[src/rtl/pulse_meas_pkg.sv]
// Shared state encoding and default counter width for the pulse measurement block.
package pulse_meas_pkg;

    localparam int unsigned DefWidth = 16;

    typedef enum logic [1:0] {
        StIdle,
        StHigh,
        StLow
    } state_e;

endpackage

[src/rtl/pulse_meas_edge.sv]
// Registered copy of the measured input with cke-gated rise/fall detection.
module pulse_meas_edge (
    input  logic i_clk,
    input  logic i_rst,
    input  logic i_cke,
    input  logic i_in,
    output logic o_rise,
    output logic o_fall
);

    logic r_last;

    // Resets high so an input already high at release is not taken as a rise.
    always_ff @(posedge i_clk or posedge i_rst) begin
        if (i_rst) begin
            r_last <= 1'b1;
        end else if (i_cke) begin
            r_last <= i_in;
        end
    end

    assign o_rise = i_in & ~r_last;
    assign o_fall = ~i_in & r_last;

endmodule

[src/rtl/pulse_meas_digital.sv]
// Measures high time and period of a digital waveform; results leave on a valid/ready port.
// Define PULSE_MEAS_TIMEOUT_EN to end a phase lasting `timeout` enabled cycles with a timeout result.
module pulse_meas_digital
    import pulse_meas_pkg::*;
#(
    parameter int unsigned width   = DefWidth,
    parameter int unsigned timeout = 1000
) (
    input  logic             clk,
    input  logic             rst,
    input  logic             cke,
    input  logic             in,
    output logic [width-1:0] high_cnt,
    output logic [width-1:0] period_cnt,
    output logic             ovf,
    output logic             valid,
    input  logic             ready
);

    localparam logic [width-1:0] CntMax = '1;
    localparam logic [width-1:0] CntOne = width'(1);
    localparam logic [width:0]   IncOne = (width+1)'(1);

    state_e           r_state, w_state_d;
    logic [width-1:0] r_hcnt, w_hcnt_d;
    logic [width-1:0] r_lcnt, w_lcnt_d;
    logic             r_sat, w_sat_d;
    logic [width-1:0] r_high, r_period;
    logic             r_ovf, r_valid;
    logic             w_cap, w_cap_ovf;
    logic [width-1:0] w_cap_high, w_cap_period;
    logic             w_rise, w_fall;
    logic [width:0]   w_hinc, w_linc, w_sum;

    pulse_meas_edge u_edge (
        .i_clk  (clk),
        .i_rst  (rst),
        .i_cke  (cke),
        .i_in   (in),
        .o_rise (w_rise),
        .o_fall (w_fall)
    );

    // One extra bit on each sum exposes saturation.
    assign w_hinc = {1'b0, r_hcnt} + IncOne;
    assign w_linc = {1'b0, r_lcnt} + IncOne;
    assign w_sum  = {1'b0, r_hcnt} + {1'b0, r_lcnt};

`ifdef PULSE_MEAS_TIMEOUT_EN
    localparam bit               ToReach = (timeout >> width) == 0;
    localparam logic [width:0]   ToLen   = (width+1)'(timeout);
    localparam logic [width-1:0] ToCnt   = width'(timeout);
`else
    logic w_unused_timeout;
    assign w_unused_timeout = (timeout == 0);
`endif

    always_comb begin
        w_state_d    = r_state;
        w_hcnt_d     = r_hcnt;
        w_lcnt_d     = r_lcnt;
        w_sat_d      = r_sat;
        w_cap        = 1'b0;
        w_cap_high   = r_hcnt;
        w_cap_period = w_sum[width] ? CntMax : w_sum[width-1:0];
        w_cap_ovf    = r_sat | w_sum[width];
        if (cke) begin
            unique case (r_state)
                StIdle: begin
                    if (w_rise) begin
                        w_state_d = StHigh;
                        w_hcnt_d  = CntOne;
                        w_lcnt_d  = '0;
                        w_sat_d   = 1'b0;
                    end
                end
                StHigh: begin
                    if (w_fall) begin
                        w_state_d = StLow;
                        w_lcnt_d  = CntOne;
                    end else begin
                        w_hcnt_d = w_hinc[width] ? CntMax : w_hinc[width-1:0];
                        w_sat_d  = r_sat | w_hinc[width];
`ifdef PULSE_MEAS_TIMEOUT_EN
                        if (ToReach && (w_hinc >= ToLen)) begin
                            w_cap        = 1'b1;
                            w_cap_high   = ToCnt;
                            w_cap_period = ToCnt;
                            w_cap_ovf    = 1'b0;
                            w_state_d    = StIdle;
                        end
`endif
                    end
                end
                StLow: begin
                    if (w_rise) begin
                        w_cap     = 1'b1;
                        w_state_d = StHigh;
                        w_hcnt_d  = CntOne;
                        w_lcnt_d  = '0;
                        w_sat_d   = 1'b0;
                    end else begin
                        w_lcnt_d = w_linc[width] ? CntMax : w_linc[width-1:0];
                        w_sat_d  = r_sat | w_linc[width];
`ifdef PULSE_MEAS_TIMEOUT_EN
                        if (ToReach && (w_linc >= ToLen)) begin
                            w_cap        = 1'b1;
                            w_cap_high   = '0;
                            w_cap_period = ToCnt;
                            w_cap_ovf    = 1'b0;
                            w_state_d    = StIdle;
                        end
`endif
                    end
                end
                default: w_state_d = StIdle;
            endcase
        end
    end

    always_ff @(posedge clk or posedge rst) begin
        if (rst) begin
            r_state  <= StIdle;
            r_hcnt   <= '0;
            r_lcnt   <= '0;
            r_sat    <= 1'b0;
            r_high   <= '0;
            r_period <= '0;
            r_ovf    <= 1'b0;
            r_valid  <= 1'b0;
        end else begin
            r_state <= w_state_d;
            r_hcnt  <= w_hcnt_d;
            r_lcnt  <= w_lcnt_d;
            r_sat   <= w_sat_d;
            if (w_cap) begin
                r_high   <= w_cap_high;
                r_period <= w_cap_period;
                r_ovf    <= w_cap_ovf;
            end
            // A new capture wins over a same-cycle acceptance.
            r_valid <= w_cap | (r_valid & ~ready);
        end
    end

    assign high_cnt   = r_high;
    assign period_cnt = r_period;
    assign ovf        = r_ovf;
    assign valid      = r_valid;

endmodule
[config.mk]
export PLATFORM = ihp-sg13g2
export DESIGN_NAME = pulse_meas_digital
export DESIGN_NICKNAME = d
export VERILOG_FILES = /design/src/rtl/pulse_meas_pkg.sv /design/src/rtl/pulse_meas_edge.sv /design/src/rtl/pulse_meas_digital.sv
export SDC_FILE = /design/constraint.sdc
export NUM_CORES = 1
export LEC_CHECK = 0
export BUFFER_PORTS_ARGS = -buffer_cell sg13g2_buf_2
export CAP_MARGIN = 0
export CELL_PAD_IN_SITES_DETAIL_PLACEMENT = 0
export CELL_PAD_IN_SITES_GLOBAL_PLACEMENT = 1
export CORE_UTILIZATION = 48
export DETAILED_ROUTE_END_ITERATION = 10
export GPL_ROUTABILITY_DRIVEN = 0
export PLACE_DENSITY = 0.78
export SYNTH_ARGS = -nofsm -noshare
export SYNTH_HDL_FRONTEND = slang
export SYNTH_SLANG_ARGS = --single-unit
[constraint.sdc]
create_clock -name clk -period 2.45 [get_ports clk]
set_input_delay 0.1225 -clock clk [delete_from_list [all_inputs] [get_ports clk]]
set_output_delay 0.1225 -clock clk [all_outputs]
set_load 0.02 [all_outputs]
[ihp-sg13g2_excerpts/config.mk]
# Some lines of ihp-sg13g2/config.mk
# A value set with ?= is a default, which the design's own settings replace.
export DONT_USE_CELLS += \
sg13g2_lgcp_1 \
sg13g2_sighold \
sg13g2_slgcp_1 \
sg13g2_dfrbp_2
export CORE_MARGIN ?= 17.5
export PLACE_DENSITY ?= 0.65
export MIN_ROUTING_LAYER    ?= Metal2
export MAX_ROUTING_LAYER    ?= Metal5
[ihp-sg13g2_excerpts/tech.lef]
# Some lines of ihp-sg13g2/lef/sg13g2_tech.lef
LAYER Metal1
  TYPE ROUTING ;
  DIRECTION HORIZONTAL ;
  PITCH 0.42 ;
  WIDTH 0.16 ;
END Metal1
LAYER Metal2
  TYPE ROUTING ;
  DIRECTION VERTICAL ;
  PITCH 0.48 ;
  WIDTH 0.20 ;
END Metal2
LAYER Metal3
  TYPE ROUTING ;
  DIRECTION HORIZONTAL ;
  PITCH 0.42 ;
  WIDTH 0.20 ;
END Metal3
LAYER Metal4
  TYPE ROUTING ;
  DIRECTION VERTICAL ;
  PITCH 0.48 ;
  WIDTH 0.20 ;
END Metal4
LAYER Metal5
  TYPE ROUTING ;
  DIRECTION HORIZONTAL ;
  PITCH 0.42 ;
  WIDTH 0.20 ;
END Metal5
# Some lines of ihp-sg13g2/lef/sg13g2_stdcell.lef
SITE CoreSite
  CLASS CORE ;
  SIZE 0.48 BY 3.78 ;
END CoreSite
[ihp-sg13g2_excerpts/setRC.tcl]
# Some lines of ihp-sg13g2/setRC.tcl
# Resistance in kohm and capacitance in pF, per um of wire. Final timing uses extracted values instead.
set_layer_rc -layer Metal2 -resistance 2.53519E-03 -capacitance 1.69121E-04
set_layer_rc -layer Metal3 -resistance 1.54329E-03 -capacitance 1.82832E-04
set_layer_rc -layer Metal4 -resistance 6.31424E-04 -capacitance 1.66454E-04
set_layer_rc -layer Metal5 -resistance 6.84051E-04 -capacitance 8.57431E-05
set_wire_rc -signal -resistance 2.07259E-03 -capacitance 1.73072E-04
set_wire_rc -clock -resistance 2.48603E-03 -capacitance 1.44812E-04
[ihp-sg13g2_excerpts/cells.lib]
/* Parts of the Liberty data used for synthesis and timing (excerpt, values as in the source). It
   holds, for a selection of cell families, the type with the most instances after synthesis of the
   first run. It also covers part of the worst setup path after synthesis of the first run. Delay
   tables are given for some arcs of that path, cut to the rows and columns near its slews and
   loads. Of an arc's conditions, only those that set its delay on the path are kept. Other cells,
   attributes and tables are omitted. */
/* ihp-sg13g2/lib/sg13g2_stdcell_typ_1p20V_25C.lib */
library (sg13g2_stdcell_typ_1p20V_25C) {
  delay_model : table_lookup;
  capacitive_load_unit (1,pf);
  leakage_power_unit : "1pW";
  time_unit : "1ns";
  voltage_unit : "1V";
  input_threshold_pct_fall : 50;
  input_threshold_pct_rise : 50;
  nom_temperature : 25;
  nom_voltage : 1.2;
  output_threshold_pct_fall : 50;
  output_threshold_pct_rise : 50;
  slew_lower_threshold_pct_fall : 20;
  slew_lower_threshold_pct_rise : 20;
  slew_upper_threshold_pct_fall : 80;
  slew_upper_threshold_pct_rise : 80;
  operating_conditions (sg13g2_stdcell_typ_1p20V_25C) {
    process : 1;
    temperature : 25;
    voltage : 1.2;
  }
  lu_table_template (TIMING_DELAY_7x7ds1) {
    variable_1 : input_net_transition;
    variable_2 : total_output_net_capacitance;
  }
  cell (sg13g2_a21oi_1) {
    area : 9.072;
    cell_leakage_power : 114.477;
    pin (Y) {
      direction : "output";
      function : "!((A1*A2)+B1)";
    }
    pin (A1) {
      direction : "input";
      capacitance : 0.00301392;
      rise_capacitance : 0.00298592;
      fall_capacitance : 0.00304192;
    }
    pin (A2) {
      direction : "input";
      capacitance : 0.00304949;
      rise_capacitance : 0.00309582;
      fall_capacitance : 0.00300316;
    }
    pin (B1) {
      direction : "input";
      capacitance : 0.00287829;
      rise_capacitance : 0.0029488;
      fall_capacitance : 0.00280779;
    }
  }
  cell (sg13g2_a221oi_1) {
    area : 14.5152;
    pin (Y) {
      direction : "output";
      function : "!((A1*A2)+(B1*B2)+C1)";
      timing () {
        related_pin : "A2";
        timing_sense : negative_unate;
        timing_type : combinational;
        when : "(A1 * B1 * !B2 * !C1)";
        cell_rise (TIMING_DELAY_7x7ds1) {
          index_1 ("0.0186, 0.0966");
          index_2 ("0.001, 0.0234, 0.039");
          values ( \
            "0.118621, 0.318279, 0.455509", \
            "0.148888, 0.349803, 0.48724" \
          );
        }
      }
      timing () {
        related_pin : "B1";
        timing_sense : negative_unate;
        timing_type : combinational;
        when : "(A1 * !A2 * B2 * !C1)";
        cell_fall (TIMING_DELAY_7x7ds1) {
          index_1 ("0.0966, 0.174, 0.3294");
          index_2 ("0.001, 0.0234");
          values ( \
            "0.0772352, 0.182867", \
            "0.0973099, 0.22022", \
            "0.125271, 0.279726" \
          );
        }
      }
    }
    pin (A1) {
      direction : "input";
      capacitance : 0.00296655;
      rise_capacitance : 0.00294125;
      fall_capacitance : 0.00299185;
    }
    pin (A2) {
      direction : "input";
      capacitance : 0.00300247;
      rise_capacitance : 0.00305076;
      fall_capacitance : 0.00295419;
    }
    pin (B1) {
      direction : "input";
      capacitance : 0.00292453;
      rise_capacitance : 0.00291621;
      fall_capacitance : 0.00293285;
    }
    pin (B2) {
      direction : "input";
      capacitance : 0.00302059;
      rise_capacitance : 0.00308525;
      fall_capacitance : 0.00295594;
    }
    pin (C1) {
      direction : "input";
      capacitance : 0.0028559;
      rise_capacitance : 0.00293337;
      fall_capacitance : 0.00277843;
    }
  }
  cell (sg13g2_buf_16) {
    area : 45.36;
    pin (X) {
      direction : "output";
      function : "A";
      timing () {
        related_pin : "A";
        timing_sense : positive_unate;
        timing_type : combinational;
        cell_fall (TIMING_DELAY_7x7ds1) {
          index_1 ("0.0186, 0.0966");
          index_2 ("0.001, 0.3744, 0.624");
          values ( \
            "0.0631229, 0.12956, 0.165312", \
            "0.100157, 0.167888, 0.203552" \
          );
        }
      }
    }
    pin (A) {
      direction : "input";
      capacitance : 0.0170499;
      rise_capacitance : 0.0173358;
      fall_capacitance : 0.016764;
    }
  }
  cell (sg13g2_dfrbpq_1) {
    area : 48.9888;
    cell_leakage_power : 510.516;
    pin (Q) {
      direction : "output";
      function : "IQ";
      timing () {
        related_pin : "CLK";
        timing_sense : non_unate;
        timing_type : rising_edge;
        cell_fall (TIMING_DELAY_7x7ds1) {
          index_1 ("0.0186, 0.0966, 0.174");
          index_2 ("0.001, 0.0234");
          values ( \
            "0.154285, 0.209118", \
            "0.191894, 0.246853", \
            "0.217177, 0.272107" \
          );
        }
      }
    }
    pin (CLK) {
      direction : "input";
      capacitance : 0.00276968;
      rise_capacitance : 0.00296935;
      fall_capacitance : 0.00253673;
    }
    pin (D) {
      direction : "input";
      capacitance : 0.00141962;
      rise_capacitance : 0.00140953;
      fall_capacitance : 0.00142972;
    }
    pin (RESET_B) {
      direction : "input";
      capacitance : 0.00508666;
      rise_capacitance : 0.00509659;
      fall_capacitance : 0.00507838;
    }
    ff (IQ,IQN) {
      clear : "RESET_B'";
      clocked_on : "CLK";
      next_state : "D";
    }
  }
  cell (sg13g2_nand2_1) {
    area : 7.2576;
    cell_leakage_power : 81.2456;
    pin (Y) {
      direction : "output";
      function : "!(A*B)";
    }
    pin (A) {
      direction : "input";
      capacitance : 0.00288593;
      rise_capacitance : 0.00292764;
      fall_capacitance : 0.00284422;
    }
    pin (B) {
      direction : "input";
      capacitance : 0.00297812;
      rise_capacitance : 0.00309603;
      fall_capacitance : 0.0028602;
    }
  }
  cell (sg13g2_nand3b_1) {
    area : 12.7008;
    pin (Y) {
      direction : "output";
      function : "!(!A_N*B*C)";
      timing () {
        related_pin : "A_N";
        timing_sense : positive_unate;
        timing_type : combinational;
        cell_fall (TIMING_DELAY_7x7ds1) {
          index_1 ("0.0186, 0.0966");
          index_2 ("0.001, 0.0234");
          values ( \
            "0.0761481, 0.214057", \
            "0.107709, 0.245637" \
          );
        }
      }
    }
    pin (A_N) {
      direction : "input";
      capacitance : 0.00222256;
      rise_capacitance : 0.00225252;
      fall_capacitance : 0.00219259;
    }
    pin (B) {
      direction : "input";
      capacitance : 0.00297309;
      rise_capacitance : 0.00307879;
      fall_capacitance : 0.00286738;
    }
    pin (C) {
      direction : "input";
      capacitance : 0.00298984;
      rise_capacitance : 0.00311115;
      fall_capacitance : 0.00286853;
    }
  }
  cell (sg13g2_nor2_1) {
    area : 7.2576;
    cell_leakage_power : 82.9235;
    pin (Y) {
      direction : "output";
      function : "!(A+B)";
    }
    pin (A) {
      direction : "input";
      capacitance : 0.00304068;
      rise_capacitance : 0.00301218;
      fall_capacitance : 0.00306918;
    }
    pin (B) {
      direction : "input";
      capacitance : 0.00291906;
      rise_capacitance : 0.00299277;
      fall_capacitance : 0.00284534;
    }
  }
  cell (sg13g2_nor2_2) {
    area : 10.8864;
    pin (Y) {
      direction : "output";
      function : "!(A+B)";
      timing () {
        related_pin : "A";
        timing_sense : negative_unate;
        timing_type : combinational;
        cell_fall (TIMING_DELAY_7x7ds1) {
          index_1 ("0.0966, 0.174, 0.3294");
          index_2 ("0.001, 0.0234");
          values ( \
            "0.0488899, 0.091966", \
            "0.0630889, 0.119788", \
            "0.0821447, 0.160538" \
          );
        }
      }
    }
    pin (A) {
      direction : "input";
      capacitance : 0.00580332;
      rise_capacitance : 0.0057576;
      fall_capacitance : 0.00584904;
    }
    pin (B) {
      direction : "input";
      capacitance : 0.00560432;
      rise_capacitance : 0.00575112;
      fall_capacitance : 0.00545751;
    }
  }
  cell (sg13g2_o21ai_1) {
    area : 9.072;
    cell_leakage_power : 126.64;
    pin (Y) {
      direction : "output";
      function : "!((A1+A2)*B1)";
    }
    pin (A1) {
      direction : "input";
      capacitance : 0.00337155;
      rise_capacitance : 0.00346418;
      fall_capacitance : 0.00327892;
    }
    pin (A2) {
      direction : "input";
      capacitance : 0.0033406;
      rise_capacitance : 0.00352754;
      fall_capacitance : 0.00315366;
    }
    pin (B1) {
      direction : "input";
      capacitance : 0.00320963;
      rise_capacitance : 0.00329962;
      fall_capacitance : 0.00311964;
    }
  }
  cell (sg13g2_xnor2_1) {
    area : 14.5152;
    pin (Y) {
      direction : "output";
      function : "!(A^B)";
      timing () {
        related_pin : "B";
        timing_sense : positive_unate;
        timing_type : combinational;
        when : "A";
        cell_fall (TIMING_DELAY_7x7ds1) {
          index_1 ("0.0186, 0.0966");
          index_2 ("0.001, 0.0234, 0.039");
          values ( \
            "0.0719399, 0.16319, 0.226812", \
            "0.103958, 0.197621, 0.261463" \
          );
        }
      }
    }
    pin (A) {
      direction : "input";
      capacitance : 0.00562179;
      rise_capacitance : 0.00565498;
      fall_capacitance : 0.0055886;
    }
    pin (B) {
      direction : "input";
      capacitance : 0.00508831;
      rise_capacitance : 0.00510961;
      fall_capacitance : 0.00506701;
    }
  }
}
[Yosys cells after proc, flatten, opt, wreduce, memory -nomap -nowiden]
Index checks and enable logic that the tools add are counted.
Storage, ports and cells
  input bits: 5
  logic and storage cells: 56
  output and inout port bits: 34
  register bits: 70
Operators by class
  reduce and logical (&&, ||, !) cells: 8
  add/subtract/negate cells: 3
  bitwise logic cells: 10
  multiplexer cells: 20
  equality and inequality tests: 6
Operators by type and width (count)
  16-bit two-way mux: 8
  16-bit one-hot mux with 3 select lines: 1
  16-bit by 1-bit adder with 17-bit output (second input constant): 2
  16-bit one-hot mux with 2 select lines: 1
  16-bit by 16-bit adder with 17-bit output: 1
  4-bit AND reduction: 3
  1-bit two-way mux: 6
  2-bit by 1-bit != test with 1-bit output (second input constant): 3
  2-bit two-way mux: 2
  1-bit bitwise OR: 4
  2-bit one-hot mux with 2 select lines: 1
  1-bit AND: 3
  1-bit NOT: 3
  1-bit one-hot mux with 3 select lines: 1
  3-bit AND reduction: 1
  3-bit nonzero test: 1
  2-bit by 1-bit == test with 1-bit output (second input constant): 1
  2-bit == test (second input constant): 1
  2-bit zero test: 1
  2-bit != test (second input constant): 1
  2-bit nonzero test: 1
  2-bit OR reduction: 1

[Longest topological paths before layout]
Gate-level depths: netlist of the first run.
  depth in word-level cells: 6
  mapped depth: 14
  depth with buffers taken out: 10

[By module]
Synthesis of the first run repeated with hierarchy kept, for this count alone.
Second synthesis, totals
  cell total of the unflattened synthesis: 506
  area total of the unflattened synthesis: 7760.8 um^2
Modules (own cells, without submodules)
  pulse_meas_digital: area each 7664.6 um^2, cells each 500, seq. area each 3380.2 um^2, times used 1
  pulse_meas_edge: area each 96.2 um^2, cells each 6, seq. area each 49.0 um^2, times used 1

[Worst setup path after synthesis of the first run]
No wires, ideal clock.
  kind: reg-to-reg
  start: reg r_hcnt[6]
  end: reg r_period[0] (netlist: period_cnt[0])
  cell stages (with the launch flop): 15
  clock period less this slack: 1.735 ns
  setup slack: 0.715 ns
  buffers on the path: 4
  arrival: 1.618 ns
  cells stage by stage: dfrbpq_1 buf_16 xnor2_1 nor3_2 a221oi_1 buf_4 a21oi_2 nor3_2 a221oi_1 nor2_2 a21o_1 nand3b_1 buf_8 buf_16 nand2_2
On the way
  longest elaborated chain between the ends: 2
RTL lines
  from (decl): line pulse_meas_digital.sv:25  | logic [width-1:0] r_hcnt, w_hcnt_d;
  from (signal assigned): line pulse_meas_digital.sv:133  | r_hcnt <= w_hcnt_d;
  16-bit by 16-bit adder with 17-bit output: line pulse_meas_digital.sv:47  | assign w_sum = {1'b0, r_hcnt} + {1'b0, r_lcnt};
  16-bit two-way mux: line pulse_meas_digital.sv:65  | w_cap_period = w_sum[width] ? CntMax : w_sum[width-1:0];
  to (signal assigned): line pulse_meas_digital.sv:138  | r_period <= w_cap_period;
  to (decl): line pulse_meas_digital.sv:28  | logic [width-1:0] r_high, r_period;
No other way between the ends.
A chain may end at the register's enable or synchronous reset.

[Worst setup path in the final report of the first run]
  start: reg r_hcnt[6]
  end: reg r_period[3] (netlist: period_cnt[3])
The elaborated chain is that of the path after synthesis.

[Use of the excerpt's cells after synthesis of the first run]
Instances and area
  o21ai_1: count 91, area of all instances 825.6 um^2
  dfrbpq_1: count 70, area of all instances 3429.2 um^2
  nand2_1: count 70, area of all instances 508.0 um^2
  a21oi_1: count 46, area of all instances 417.3 um^2
  nor2_1: count 39, area of all instances 283.0 um^2
  xnor2_1: count 18, area of all instances 261.3 um^2
  a221oi_1: count 4, area of all instances 58.1 um^2
  nand3b_1: count 3, area of all instances 38.1 um^2
  buf_16: count 2, area of all instances 90.7 um^2
  nor2_2: count 2, area of all instances 21.8 um^2
  types not in the excerpt (24): count 205, area of all instances 2160.6 um^2
  total: count 550, area of all instances 8093.7 um^2

[Cell delays on the worst setup path before layout of the first run]
No wires, ideal clock.
Launch
  kind: reg-to-reg
  clock arrival at the launching flip-flop: 0.0000 ns
Arcs
  dfrbpq_1: pins CLK -> Q, edges rise -> fall, input slew 0.0000 ns, output load 0.0168 pF, cell delay 0.1839 ns, arrival at the output 0.1839 ns
  buf_16: pins A -> X, edges fall -> fall, input slew 0.0597 ns, output load 0.0259 pF, cell delay 0.0871 ns, arrival at the output 0.2710 ns
  xnor2_1: pins B -> Y, edges fall -> fall, input slew 0.0222 ns, output load 0.0114 pF, cell delay 0.1160 ns, arrival at the output 0.3870 ns
  nor3_2: pins B -> Y, edges fall -> rise, input slew 0.0895 ns, output load 0.0121 pF, cell delay 0.1374 ns, arrival at the output 0.5244 ns
  a221oi_1: pins B1 -> Y, edges rise -> fall, input slew 0.1195 ns, output load 0.0036 pF, cell delay 0.0958 ns, arrival at the output 0.6202 ns
  buf_4: pins A -> X, edges fall -> fall, input slew 0.0786 ns, output load 0.0201 pF, cell delay 0.1046 ns, arrival at the output 0.7248 ns
  a21oi_2: pins A2 -> Y, edges fall -> rise, input slew 0.0322 ns, output load 0.0087 pF, cell delay 0.0785 ns, arrival at the output 0.8033 ns
  nor3_2: pins C -> Y, edges rise -> fall, input slew 0.0704 ns, output load 0.0085 pF, cell delay 0.0476 ns, arrival at the output 0.8509 ns
  a221oi_1: pins A2 -> Y, edges fall -> rise, input slew 0.0441 ns, output load 0.0092 pF, cell delay 0.2020 ns, arrival at the output 1.0529 ns
  nor2_2: pins A -> Y, edges rise -> fall, input slew 0.1840 ns, output load 0.0140 pF, cell delay 0.0980 ns, arrival at the output 1.1509 ns
  a21o_1: pins A1 -> X, edges fall -> fall, input slew 0.0650 ns, output load 0.0051 pF, cell delay 0.1217 ns, arrival at the output 1.2726 ns
  nand3b_1: pins A_N -> Y, edges fall -> fall, input slew 0.0342 ns, output load 0.0084 pF, cell delay 0.1282 ns, arrival at the output 1.4007 ns
  buf_8: pins A -> X, edges fall -> fall, input slew 0.1067 ns, output load 0.0341 pF, cell delay 0.1154 ns, arrival at the output 1.5161 ns
  buf_16: pins A -> X, edges fall -> fall, input slew 0.0312 ns, output load 0.0550 pF, cell delay 0.0787 ns, arrival at the output 1.5948 ns
  nand2_2: pins A -> Y, edges fall -> rise, input slew 0.0266 ns, output load 0.0014 pF, cell delay 0.0230 ns, arrival at the output 1.6178 ns
End of the path
  arrival: 1.6178 ns
  data required time: 2.3324 ns
  setup slack: 0.7146 ns

==> results.md, run 1 <==
- The synthesized netlist occupies a cell area of 8090 sq um.
- The number of antenna repair diodes is 0.
- The floorplan step defined a core boundary enclosing 16100 sq um.
- The routed layout has 3875 vias.
- Counting cells, the worst reg-to-reg path comes to 11.
- The achievable clock frequency is 458 MHz.
- STA classifies the critical path startpoint as a flop.
- In this run the most critical hold path is launched from in.
- For the final routed database, the setup TNS stands at 0 ns.
- The tightest min-delay check is of the input pin to flop type.
- Setup violations remaining at the end of the flow were counted as 0.
- The worst-case clock buffer depth is 2.
- The clock insertion delay at the later pin of the skew report is 0.34 ns.
- Across every metal layer, demand over resource in global routing totals 0.0779.
- The die covers 27200 sq um.
- STA puts the critical path data arrival time at 2.39 ns.
- Across the placement rows, the number of tap cells is 0.
- Across the run, the number of max-cap violations was 0.
- Dividing total power by cell area gives a power density of 403 nW/um^2.
- The path with the worst hold slack has its endpoint at u_edge.r_last.
- The final hold violation count is 0.
- The wire length reported by the detailed router is 15.0 mm.
- The cell sitting at the root of the clock tree is a sg13g2_buf_4.
- The xor and xnor area share after synthesis is 0.0484.
- For this run, design rule violations remaining after detail routing come to 0.
- Of the total synthesized cell area, the portion taken by AND, OR, NAND and NOR gates is 0.222.
- The remaining max-slew budget at the tightest pin is 0.822.
- The worst register-to-register path ends at period_cnt[3].
- Setup repair after global routing left no endpoint under its margin.
- The sum of net half-perimeters after detailed placement is 11.8 mm.
- The width of the chip is 165 um.
- The total I/O pin count is 39.
- The startpoint of the worst-slack reg-to-reg timing path is r_hcnt[6].
- The worst setup path is of the flop to flop kind.
- The final net count is 609.
- The core occupancy in the finished layout is 0.532.
- The flow ran to the end, but the final reports show violations.
- The via count of the first global-routing pass is 3832.
- The complex-gate fraction of the synthesized area came to 0.190.
- The effective utilization at floorplan is 0.503.
- Of the post-synthesis cell area, the dominant cell type holds 0.424.
- The maximum fanout along the worst path is 8.
- The initial antenna violation count is 0.
- The final worst-path cycle share is 0.891.
- Measured along the y axis, the die boundary spans 165 um.
- After clock tree synthesis, the clock-pin slew on the worst setup and hold paths is 0.03 ns.
- The final max-slew violation count is 0.
- The first global-routing pass estimated 24.2 mm of wire.
- The placed instances occupy a cell area of 8100 sq um.
- After floorplanning, the core was divided into 33 placement rows.
- Dividing the detail-routed wire length by the instance count gives 24.4 um.
- The cell type contributing the most total cell area after synthesis is sg13g2_dfrbpq_1.
- Using the TritonRoute via totals, the vias-per-cell ratio works out to 6.33.
- Timing analysis after detailed placement gives a worst setup slack of 0.290 ns.
- The pre-antenna-repair detailed-routing pass consisted of 4 iterations.
- The worst clock skew on the final layout is 0.00469 ns.
- VDD sags by at most 9490 uV.
- At the pin with the least slew margin, the transition time is 0.448 ns.
- STA classifies the critical path endpoint as a flop.
- Among all flip-flop cells after synthesis, the most frequent one is sg13g2_dfrbpq_1.
- Summed over all cells, the static leakage comes to 509 nW.
- The synthesized area divided by synthesized cell count is 14.7 sq um.
- Synthesis produced a netlist whose cell count is 550.
- The number of buffer cells added on primary ports is 38.
- The share of cell area taken by muxes after synthesis is 0.00448.
- The largest net degree at the start of global routing is 17.
- The least setup slack across all paths after layout is 0.267 ns.
- After synthesis, the cell types taking the most area are sg13g2_dfrbpq_1, sg13g2_o21ai_1, sg13g2_nand2_1, sg13g2_a21oi_1, sg13g2_buf_8.
- The critical path data required time is 2.66 ns.
- The count of yosys warnings during synthesis is 1.
- In this run, CTS created clock tree buffers numbering 17.
- The worst hold path depth is 3.
- TritonCTS built the clock tree.
- The total overflow left after global routing is 0.
- The clock tree synthesis step divided the H-tree into 4 levels.
- For the finished layout, the period the worst path requires is 2.18 ns.
- The checks that failed: fanout limit.
- After the first detailed-routing iteration, the DRC count stood at 248.
- The net count after synthesis is 555.
- The number of max-fanout violations in the final report is 1.
- The worst reg-to-reg setup slack is 0.27 ns.
- The post-synthesis sequential area ratio is 0.424.
- The sink count of the clock tree is 70.
- Synthesis inferred 70 register bits.
- The post-synthesis to final-layout area growth is 5.81%.
- The fraction of layout cells with a size suffix above 1 is 0.141.
- The unique cell type count in the Yosys netlist is 34.
- Once layout is done, the placed cells without fillers occupy 8560 sq um.
- The antenna violation net count after detailed routing is 0.
- By area, the combinational part of the netlist is dominated by simple AND/OR/NAND/NOR gates.
==> Yosys cell counts (2+ instances only) <==
| cell type | count |
|---|---|
| sg13g2_buf_16 | 2 |
| sg13g2_nor2_1 | 39 |
| sg13g2_xnor2_1 | 18 |
| sg13g2_and3_1 | 3 |
| sg13g2_dfrbpq_1 | 70 |
| sg13g2_nand2_2 | 11 |
| sg13g2_nor3_2 | 7 |
| sg13g2_inv_1 | 37 |
| sg13g2_nand2_1 | 70 |
| sg13g2_nand2b_1 | 4 |
| sg13g2_nor3_1 | 6 |
| sg13g2_xor2_1 | 9 |
| sg13g2_nand3b_1 | 3 |
| sg13g2_a21o_1 | 8 |
| sg13g2_a21oi_1 | 46 |
| sg13g2_mux2_1 | 2 |
| sg13g2_nand4_1 | 13 |
| sg13g2_buf_8 | 13 |
| sg13g2_a22oi_1 | 10 |
| sg13g2_a221oi_1 | 4 |
| sg13g2_o21ai_1 | 91 |
| sg13g2_nor4_1 | 3 |
| sg13g2_nor2b_1 | 3 |
| sg13g2_buf_2 | 6 |
| sg13g2_and2_1 | 13 |
| sg13g2_nand3_1 | 19 |
| sg13g2_nor4_2 | 3 |
| sg13g2_nor2_2 | 2 |
| sg13g2_buf_4 | 3 |
| sg13g2_a21oi_2 | 2 |
| sg13g2_buf_1 | 27 |
==> per-layer routing <==
layer / track usage / share of wire / wire, um
Metal2: 0.194 / 0.52 / 7780
Metal3: 0.125 / 0.46 / 6930
Metal4: 0 / 0.016 / 246
Metal5: 0 / 0 / 0
==> through the flow <==
stage | total power, W | instances | hold WS (ns)
detailed placement | 0.00264 | 584 | 0.264
global route | 0.00362 | 612 | 0.0367
CTS | 0.00348 | 612 | 0.0299
floorplan | 0.00244 | 550 | 0.196
finish | 0.00345 | 612 | 0.0467
global placement | 0.00263 | 584 | 0.257
==> worst max-delay path, stage by stage, from the launching register on <==
cell	delay, ns
sg13g2_dfrbpq_1	0.27
sg13g2_xnor2_1	0.17
sg13g2_nor3_2	0.09
sg13g2_a221oi_1	0.35
sg13g2_a21oi_1	0.16
sg13g2_nor4_2	0.17
sg13g2_a221oi_1	0.12
sg13g2_nor2_2	0.14
sg13g2_a21o_1	0.14
sg13g2_nand3b_1	0.18
sg13g2_buf_4	0.18
sg13g2_nand3_1	0.07
==> layout make-up <==
cell class / instances / area, sq um
fill: 945 / 7540
timing repair buffer: 86 / 715
sequential: 70 / 3430
clock buffer: 17 / 392
inverter: 38 / 209
clock inverter: 10 / 54.4
multi-input combinational: 391 / 3760
==> cell families (layout without fill, tap and decap cells) <==
family | Yosys count | count (layout)
AND/OR/NAND/NOR | 201 | 201
AO/OA/AOI/OAI | 161 | 161
buffers and inverters | 89 | 151
flip-flops | 70 | 70
XOR/XNOR | 27 | 27
multiplexers | 2 | 2
==> layout by cell type (no fill, tap or decap), types with 3 or more instances in the layout <==
cell type and count:
sg13g2_nor2_1 39, sg13g2_inv_1 47, sg13g2_a221oi_1 4, sg13g2_nor2b_1 3, sg13g2_nor3_2 7, sg13g2_o21ai_1 91, sg13g2_nor3_1 6, sg13g2_buf_2 41
sg13g2_buf_1 43, sg13g2_nand3b_1 3, sg13g2_nand2_1 70, sg13g2_nor4_2 3, sg13g2_a22oi_1 10, sg13g2_dfrbpq_1 70, sg13g2_nand3_1 19, sg13g2_nor4_1 3
sg13g2_and3_1 3, sg13g2_a21o_1 8, sg13g2_buf_8 16, sg13g2_xor2_1 9, sg13g2_and2_1 13, sg13g2_a21oi_1 46, sg13g2_nand2_2 11, sg13g2_nand2b_1 4
sg13g2_xnor2_1 18, sg13g2_nand4_1 13
==> repair_timing <==
item,CTS,global route
gates resized for setup,0,0
setup buffers,0,0
hold endpoints to repair,1,0
hold buffers,1,0
==> sequential cells by signal, summed over array words and instances, names as in the netlist <==
signal	flops
high_cnt	16
r_hcnt	16
r_lcnt	16
r_sat	1
u_edge.r_last	1
period_cnt	16
r_state	2
valid	1
ovf	1
==> how the worst max path moves through the flow <==
stage	endpoint	start	slack, ns	cells past startpoint
after CTS	period_cnt[3]	r_hcnt[6]	0.27	11
final	period_cnt[3]	r_hcnt[6]	0.27	11
after global routing	period_cnt[3]	r_hcnt[6]	0.04	11
after global placement	period_cnt[3]	r_hcnt[6]	0.40	11
after floorplan	period_cnt[0]	r_hcnt[6]	0.71	14
after detailed placement	period_cnt[3]	r_hcnt[6]	0.29	11
==> power breakdown <==
group          switching [W]  internal (W)
registers           0.000102       0.00181
clock network       0.000328      0.000504
logic               0.000451      0.000257
total               0.000882       0.00257
(Power assumes the default switching activity.)
==> inputs of run 2 (changes only) <==
==> constraint.sdc (replaced) <==
create_clock -name clk -period 2.51 [get_ports clk]
set_input_delay 0.1255 -clock clk [delete_from_list [all_inputs] [get_ports clk]]
set_output_delay 0.1255 -clock clk [all_outputs]
set_load 0.02 [all_outputs]
==> results.md, run 2 (synthesis results as in run 1) <==
- The via density per instance is 6.38 (+0.83%).
- The DRC violation count after routing came to 0 (unchanged).
- The worst reg-to-reg setup slack is 0.29 ns (+0.02 ns).
- The number of max-fanout violations in the final report is 1 (unchanged).
- The wire length reported by the detailed router is 15.3 mm (+2.3%).
- The internal power contribution is 0.00251 W (-2.4%).
- The chip height is 165 um (unchanged).
- The total I/O pin count is 39 (unchanged).
- The number of buffer cells added on primary ports was 38 (unchanged).
- The floorplan core area is 16100 sq um (unchanged).
- The peak supply drop is 4130 uV (-56%).
- The number of cells upsized or downsized after cts is 0 (unchanged).
- The startpoint of the worst-slack reg-to-reg timing path is r_hcnt[6].
- In the layout the commonest cells are sg13g2_o21ai_1, sg13g2_nand2_1, sg13g2_dfrbpq_1.
- The static power due to leakage is 508 nW (-0.10%).
- The initial antenna violation count came to 0 (unchanged).
- The root cell of the clock tree is sg13g2_buf_4.
- The post-route cell area is 8530 sq um (-0.34%).
- The number of well taps is 0 (unchanged).
- The antenna violation net count after detailed routing came to 0 (unchanged).
- The final-layout setup total negative slack is 0 ns (unchanged).
- The core occupancy in the finished layout is 0.530 (-0.00180).
- The effective utilization at floorplan is 0.503 (unchanged).
- The capture instance of the worst register-to-register path is period_cnt[3].
- In this run the worst setup path begins at r_hcnt[6].
- The floorplan die area is 27200 sq um (unchanged).
- The combinational fraction of design power is 0.204 (about the same).
- The flow ran to the end, but the final reports show violations.
- The CTS tree is built.
- The data arrival time of the worst path is 2.43 ns (+0.04 ns).
- The worst slack at placement is 0.328 ns (+0.0376 ns).
- The first-pass GRT wire length is 24.3 mm (+0.39%).
- The clock insertion delay at the later pin of the skew report is 0.34 ns (about the same).
- The total track usage is 0.0781 (+0.000185).
- The count of standard-cell rows is 33 (unchanged).
- The total congestion overflow after global routing is 0 (unchanged).
- The maximum fanout along the worst path is 8 (unchanged).
- The remaining max-slew budget at the tightest pin was 0.826 (+0.00399).
- The width of the chip is 165 um (unchanged).
- The final max-slew violation count is 0 (unchanged).
- The switching power is 0.000879 W (-0.33%).
- The final hold violation count is 0 (unchanged).
- The worst hold path depth is 3 (unchanged).
- The start point of the worst hold path is in.
- The largest net degree at the start of global routing is 17 (unchanged).
- Setup repair after global routing left no endpoint under its margin.
- The detailed-routing iteration count for the pre-antenna-repair pass is 4 (unchanged).
- The worst clock skew on the final layout came to 0.00622 ns (+0.00153 ns).
- The shortest period the worst path allows is 2.22 ns (+0.0352 ns).
- The fraction of layout cells with a size suffix above 1 was 0.140 (-0.000950).
- The average wire per standard cell is 25.1 um (+2.8%).
- The switching portion of total power is 0.259 (+0.00408).
- The critical path startpoint category is a flop.
- The achievable clock frequency is 451 MHz (-1.6%).
- The number of antenna repair diodes is 0 (unchanged).
- The min-delay analysis places its worst path in the category input pin to flop.
- The count of maximum capacitance violations came to 0 (unchanged).
- The clock transition at the register clock pins on the worst setup and hold paths after CTS is 0.04 ns (about the same).
- The cell count of the worst reg-to-reg path is 11 (unchanged).
- The most common library cell in the layout ignoring fill and taps is sg13g2_o21ai_1.
- The post-synthesis to final-layout area growth is 5.45%.
- The least setup slack across all paths after layout is 0.292 ns (+0.0248 ns).
- The total setup violations reported at the end of the flow is 0 (unchanged).
- The via count of the first global-routing pass came to 3856 (+0.63%).
- The worst-case clock buffer depth came to 2 (unchanged).
- The power per standard cell area is 397 nW/um^2 (-1.6%).
- The critical path is of the flop to flop type.
- The power share of the clock group is 0.245 (+0.004).
- The actual slew at the worst max-slew pin was 0.438 ns (-0.0100 ns).
- STA classifies the critical path endpoint as a flop.
- The number of clock buffers inserted by TritonCTS is 17 (unchanged).
- The final reports fail on fanout limit.
- The endpoint with the worst hold slack is u_edge.r_last.
- The number of H-tree levels is 4 (unchanged).
- The sink count of the clock tree is 70 (unchanged).
- The sequential cell fraction of total power was 0.551 (-0.003).
- The final worst-path cycle share is 0.884 (-0.00729).
- The number of vias after detailed routing is 3888 (+0.34%).
- The final net count is 606 (-0.49%).
- The initial DRC count is 205 (-17%).
- The sum of net half-perimeters after detailed placement was 11.7 mm (-1.2%).
- The total cell area at the placement stage is 8070 sq um (-0.36%).
- The critical path data required time was 2.73 ns (+0.07 ns).
## run 2: through the flow
stage	power (W)	hold WS, ns	instances
global placement	0.00257	0.260	581
finish	0.00339	0.0507	609
global route	0.00355	0.0377	609
floorplan	0.00238	0.199	550
CTS	0.00341	0.0435	609
detailed placement	0.00258	0.262	581
## run 2: routing by layer
| metal | global-route usage | up-vias | wire length, um |
|---|---|---|---|
| Metal1 | - | 2013 | - |
| Metal4 | 0 | 0 | 385 |
| Metal5 | 0 | - | 0 |
| Metal2 | 0.189 | 1811 | 7810 |
| Metal3 | 0.130 | 64 | 7100 |
## run 2: power groups by stage
stage | sequential, W | combinational [W] | clock [W]
floorplan | 0.00191 | 0.000466 | 0
global placement | 0.00188 | 0.000685 | 0
detailed placement | 0.00189 | 0.000694 | 0
CTS | 0.00187 | 0.000697 | 0.000839
global route | 0.00189 | 0.000773 | 0.000886
finish | 0.00187 | 0.000691 | 0.000829
## run 2: worst max path at each step
stage	endpoint	slack, ns	cells after the start
final	period_cnt[3]	0.29	11
after global routing	period_cnt[3]	0.12	11
after CTS	period_cnt[3]	0.32	11
after detailed placement	period_cnt[3]	0.33	11
after global placement	period_cnt[3]	0.39	11
after floorplan	period_cnt[0]	0.77	14
## run 2: repair_timing
action | CTS | global route
endpoints found under the hold margin | 1 | 0
setup buffers | 0 | 0
hold buffers | 1 | 0
## run 2: worst max-delay path, stage by stage, from the launching register on
cell and delay [ns]:
sg13g2_dfrbpq_1 0.28, sg13g2_xnor2_1 0.15, sg13g2_nor3_2 0.16, sg13g2_a221oi_1 0.22
sg13g2_nor3_1 0.16, sg13g2_nor4_2 0.09, sg13g2_a221oi_1 0.16, sg13g2_nor2_2 0.12
sg13g2_a21o_1 0.14, sg13g2_nand3b_1 0.34, sg13g2_buf_2 0.23, sg13g2_nand3_1 0.05
## run 2: cell type report
class | count | area (sq um)
Timing Repair Buffer | 83 | 686
Inverter | 38 | 209
Clock buffer | 17 | 392
Sequential cell | 70 | 3430
Clock inverter | 10 | 54.4
Multi-Input combinational cell | 391 | 3760
Fill cell | 957 | 7570
==> inputs of run 3 (changes only) <==
--- a/config.mk
+++ b/config.mk
@@ -5,11 +5,12 @@
 export SDC_FILE = /design/constraint.sdc
 export NUM_CORES = 1
 export LEC_CHECK = 0
+export ABC_AREA = 1
 export BUFFER_PORTS_ARGS = -buffer_cell sg13g2_buf_2
 export CAP_MARGIN = 0
 export CELL_PAD_IN_SITES_DETAIL_PLACEMENT = 0
 export CELL_PAD_IN_SITES_GLOBAL_PLACEMENT = 1
-export CORE_UTILIZATION = 48
+export CORE_UTILIZATION = 47
 export DETAILED_ROUTE_END_ITERATION = 10
 export GPL_ROUTABILITY_DRIVEN = 0
 export PLACE_DENSITY = 0.78
==> results.md, run 3 <==
- The run finished, with violations left.
- The checks that failed: fanout limit.
- The critical path in this run is classified as flop to flop.
- The post-route cell area was 8070 sq um (-5.5%).
- The total setup violations reported at the end of the flow came to 0 (unchanged).
- The chip height is 159 um (-3.8%).
- Setup repair after global routing left no endpoint under its margin.
- The floorplan die area came to 25200 sq um (-7.5%).
- The post-synthesis cell count is 497 (-9.6%).
- The worst-case clock buffer depth is 2 (unchanged).
- The maximum fanout along the worst path is 8 (unchanged).
- The number of cells upsized or downsized after cts is 0 (unchanged).
- The library cells used most frequently in the layout, excluding fill and tap cells, are sg13g2_nand2_1, sg13g2_o21ai_1, sg13g2_inv_1.
- The number of clock buffers inserted by TritonCTS was 17 (unchanged).
- The final worst-path cycle share is 0.883 (about the same).
- The power per standard cell area came to 457 nW/um^2 (+15%).
- The final hold slack came to 0.0352 ns (-0.0155 ns).
- The number of H-tree levels is 4 (unchanged).
- The net count after synthesis came to 502 (-9.5%).
- The number of well taps is 0 (unchanged).
- The post-synthesis to final-layout area growth is 12.4%.
- The unique cell type count in the Yosys netlist is 28 (-18%).
- The count of standard-cell rows came to 32 (-3.0%).
- The sum of net half-perimeters after detailed placement is 9.55 mm (-18%).
- The number of vias after detailed routing is 3296 (-15%).
- The tightest min-delay check is of the input pin to flop type.
- The count of maximum capacitance violations was 0 (unchanged).
- The floorplan core area is 14900 sq um (-7.7%).
- In the post-synthesis netlist, the biggest area contributors are sg13g2_dfrbpq_1, sg13g2_o21ai_1, sg13g2_nand2_1, sg13g2_inv_1, sg13g2_xnor2_1.
- The complex-gate fraction of the synthesized area is 0.170 (-0.0207).
- The endpoint with the worst hold slack is r_state[1].
- Ranked by instance count, the synthesized netlist is headed by sg13g2_nand2_1, sg13g2_o21ai_1, sg13g2_inv_1.
- The worst reg-to-reg setup slack is 0.29 ns (about the same).
- The width of the chip is 159 um (-3.8%).
- The most used flip-flop cell after synthesis is sg13g2_dfrbpq_1.
- The antenna violation net count after detailed routing is 0 (unchanged).
- The cell count of the worst reg-to-reg path is 21 (+10).
- The via count of the first global-routing pass was 3482 (-9.7%).
- The static power due to leakage is 460 nW (-9.5%).
- The worst slack at placement is 0.303 ns (-0.0246 ns).
- The capture instance of the worst register-to-register path is period_cnt[9].
- The initial DRC count is 133 (-35%).
- The data arrival time of the worst path is 2.42 ns (about the same).
- The internal power contribution is 0.00274 W (+9.3%).
- Yosys instantiated no cell more often than sg13g2_nand2_1.
- The synthesized area divided by synthesized cell count came to 14.4 sq um (-1.8%).
- The number of max-fanout violations in the final report is 1 (unchanged).
- The number of filler instances in the final layout came to 879 (-8.2%).
- The startpoint identified for the worst hold timing path is cke.
- The total cell area at the placement stage is 7570 sq um (-6.2%).
- The initial antenna violation count came to 0 (unchanged).
- The DRC violation count after routing is 0 (unchanged).
- The peak supply drop is 7140 uV (+73%).
- The total track usage is 0.0687 (-0.00943).
- The fraction of layout cells with a size suffix above 1 is 0.183 (+0.0432).
- The post-synth design cell area is 7180 sq um (-11%).
- The worst clock skew on the final layout is 0.00309 ns (-0.00313 ns).
- The wire length reported by the detailed router is 12.1 mm (-21%).
- The worst hold path depth came to 3 (unchanged).
- The CTS tree is built.
- The total I/O pin count was 39 (unchanged).
- The basic-gate share of the synthesized area counting and, or, nand and nor cells is 0.213 (-0.00889).
- The critical path data required time was 2.72 ns (about the same).
- The critical path startpoint category is a flop.
- The total congestion overflow after global routing is 0 (unchanged).
- Leaving out fill and tap cells, the most frequent cell in the layout is sg13g2_nand2_1.
- The combinational fraction of design power is 0.224 (+0.020).
- The share of the synthesized area in the top cell type is 0.478 (+0.0540).
- The startpoint of the worst-slack reg-to-reg timing path is r_hcnt[0].
- The post-synthesis sequential area ratio is 0.478 (+0.0540).
- The least setup slack across all paths after layout is 0.293 ns (+0.00139 ns).
- The power share of the clock group came to 0.219 (-0.026).
- The number of buffer cells added on primary ports was 38 (unchanged).
- The xor and xnor area share after synthesis is 0.0586 (+0.0102).
- The via density per instance is 5.68 (-11%).
- The remaining max-slew budget at the tightest pin is 0.871 (+0.0458).
- The count of placed standard cells including taps is 550 (-5.3%).
- The final net count is 577 (-4.8%).
- Of all cell types, the one taking the most synthesized area is sg13g2_dfrbpq_1.
- The largest net degree at the start of global routing came to 17 (unchanged).
- The clock transition at the register clock pins on the worst setup and hold paths after CTS came to 0.03 ns (about the same).
- The sequential cell fraction of total power is 0.556 (+0.005).
- The final hold violation count is 0 (unchanged).
- The first-pass GRT wire length was 20.2 mm (-17%).
- The clock insertion delay at the later pin of the skew report is 0.33 ns (about the same).
- The count of yosys warnings during synthesis was 1 (unchanged).
- The non-filler instance count after layout is 580 (-4.8%).
- The final-layout setup total negative slack is 0 ns (unchanged).
- The shortest period the worst path allows came to 2.22 ns (-0.00139 ns).
- The effective utilization at floorplan is 0.483 (-0.0195).
- After synthesis, the largest family of logic cells by area is simple AND/OR/NAND/NOR gates.
- The switching power was 0.000941 W (+7.0%).
- The detailed-routing iteration count for the pre-antenna-repair pass is 4 (unchanged).
- The number of antenna repair diodes is 0 (unchanged).
- The sink count of the clock tree came to 70 (unchanged).
- The switching portion of total power is 0.255 (-0.00401).
- The achievable clock frequency is 451 MHz (about the same).
- The synthesized flop and latch total came to 70 (unchanged).
- The actual slew at the worst max-slew pin came to 0.323 ns (-0.115 ns).
- Clock tree synthesis selected as its root buffer the cell sg13g2_buf_4.
- STA classifies the critical path endpoint as a flop.
- The final max-slew violation count is 0 (unchanged).
- The share of cell area taken by muxes after synthesis is 0 (-0.00448).
- The average wire per standard cell is 20.9 um (-17%).
[run 3: cell count changes after synthesis, moves of 13 or more]
| cell | change |
|---|---|
| sg13g2_inv_1 | +34 |
| sg13g2_a21oi_1 | -23 |
| sg13g2_buf_1 | -19 |
| sg13g2_nand2_1 | +18 |
| sg13g2_nand4_1 | -13 |
[run 3: power groups by stage]
stage / Combinational, W / Sequential [W] / Clock (W)
2_1_floorplan: 0.000393 / 0.00219 / 0
3_3_place_gp: 0.000827 / 0.00206 / 0
3_5_place_dp: 0.000832 / 0.00207 / 0
4_1_cts: 0.000841 / 0.00205 / 0.000827
5_1_grt: 0.000918 / 0.00208 / 0.000877
6_report: 0.000825 / 0.00205 / 0.000808
[run 3: kinds of logic (layout without fill, tap and decap cells)]
family / count (synthesis) / count (layout)
AND/OR/NAND/NOR: 184 / 184
buffers and inverters: 89 / 172
AO/OA/AOI/OAI: 125 / 125
XOR/XNOR: 29 / 29
flip-flops: 70 / 70
[run 3: routing by layer]
metal | GRT usage | vias up | routed length, um
Metal1 | - | 1794 | -
Metal2 | 0.154 | 1463 | 5910
Metal3 | 0.123 | 39 | 6030
Metal4 | 0.000713 | 0 | 161
Metal5 | 0 | - | 0
[run 3: worst max-delay path by stage]
stage | startpoint | slack [ns] | end | cells after the start
floorplan | r_lcnt[2] | 0.70 | r_sat | 21
global route | r_hcnt[0] | 0.02 | period_cnt[9] | 21
CTS | r_hcnt[0] | 0.28 | period_cnt[9] | 21
global placement | r_hcnt[0] | 0.32 | period_cnt[9] | 21
detailed placement | r_hcnt[0] | 0.30 | period_cnt[9] | 21
finish | r_hcnt[0] | 0.29 | period_cnt[9] | 21
[run 3: metrics by stage]
stage,total power [W],utilization
CTS,0.00372,0.543
global placement,0.00289,0.509
floorplan,0.00259,-
finish,0.00368,0.543
detailed placement,0.00290,0.509
global route,0.00387,0.543
[run 3: layout make-up]
class / instances / area [sq um] / area share
clock buffer: 17 / 392 / 0.0486
clock inverter: 10 / 54.4 / 0.00675
inverter: 75 / 415 / 0.0515
multi-input combinational: 338 / 3170 / 0.393
sequential: 70 / 3430 / 0.425
timing repair buffer: 70 / 608 / 0.0753
[run 3: critical path: stages, from the launching register on]
cell	delay, ns
sg13g2_dfrbpq_1	0.22
sg13g2_nand2_2	0.08
sg13g2_o21ai_1	0.19
sg13g2_nand2_2	0.10
sg13g2_nand2_2	0.04
sg13g2_nand2_2	0.05
sg13g2_nand2_2	0.05
sg13g2_nand2_2	0.07
sg13g2_nand2_2	0.04
sg13g2_nand3_1	0.11
sg13g2_nand2_2	0.05
sg13g2_nand3_1	0.11
sg13g2_nand2_2	0.05
sg13g2_nand3_1	0.12
sg13g2_nand2_2	0.06
sg13g2_nand3_1	0.11
sg13g2_nand2_2	0.06
sg13g2_nand3_1	0.12
sg13g2_nand2b_2	0.05
sg13g2_nand2_2	0.10
sg13g2_buf_1	0.21
sg13g2_a21oi_1	0.10
[run 3: repair_timing]
action                                 CTS  global route
endpoints found under the hold margin    2             0
setup buffers                            0             0
hold buffers                             3             0
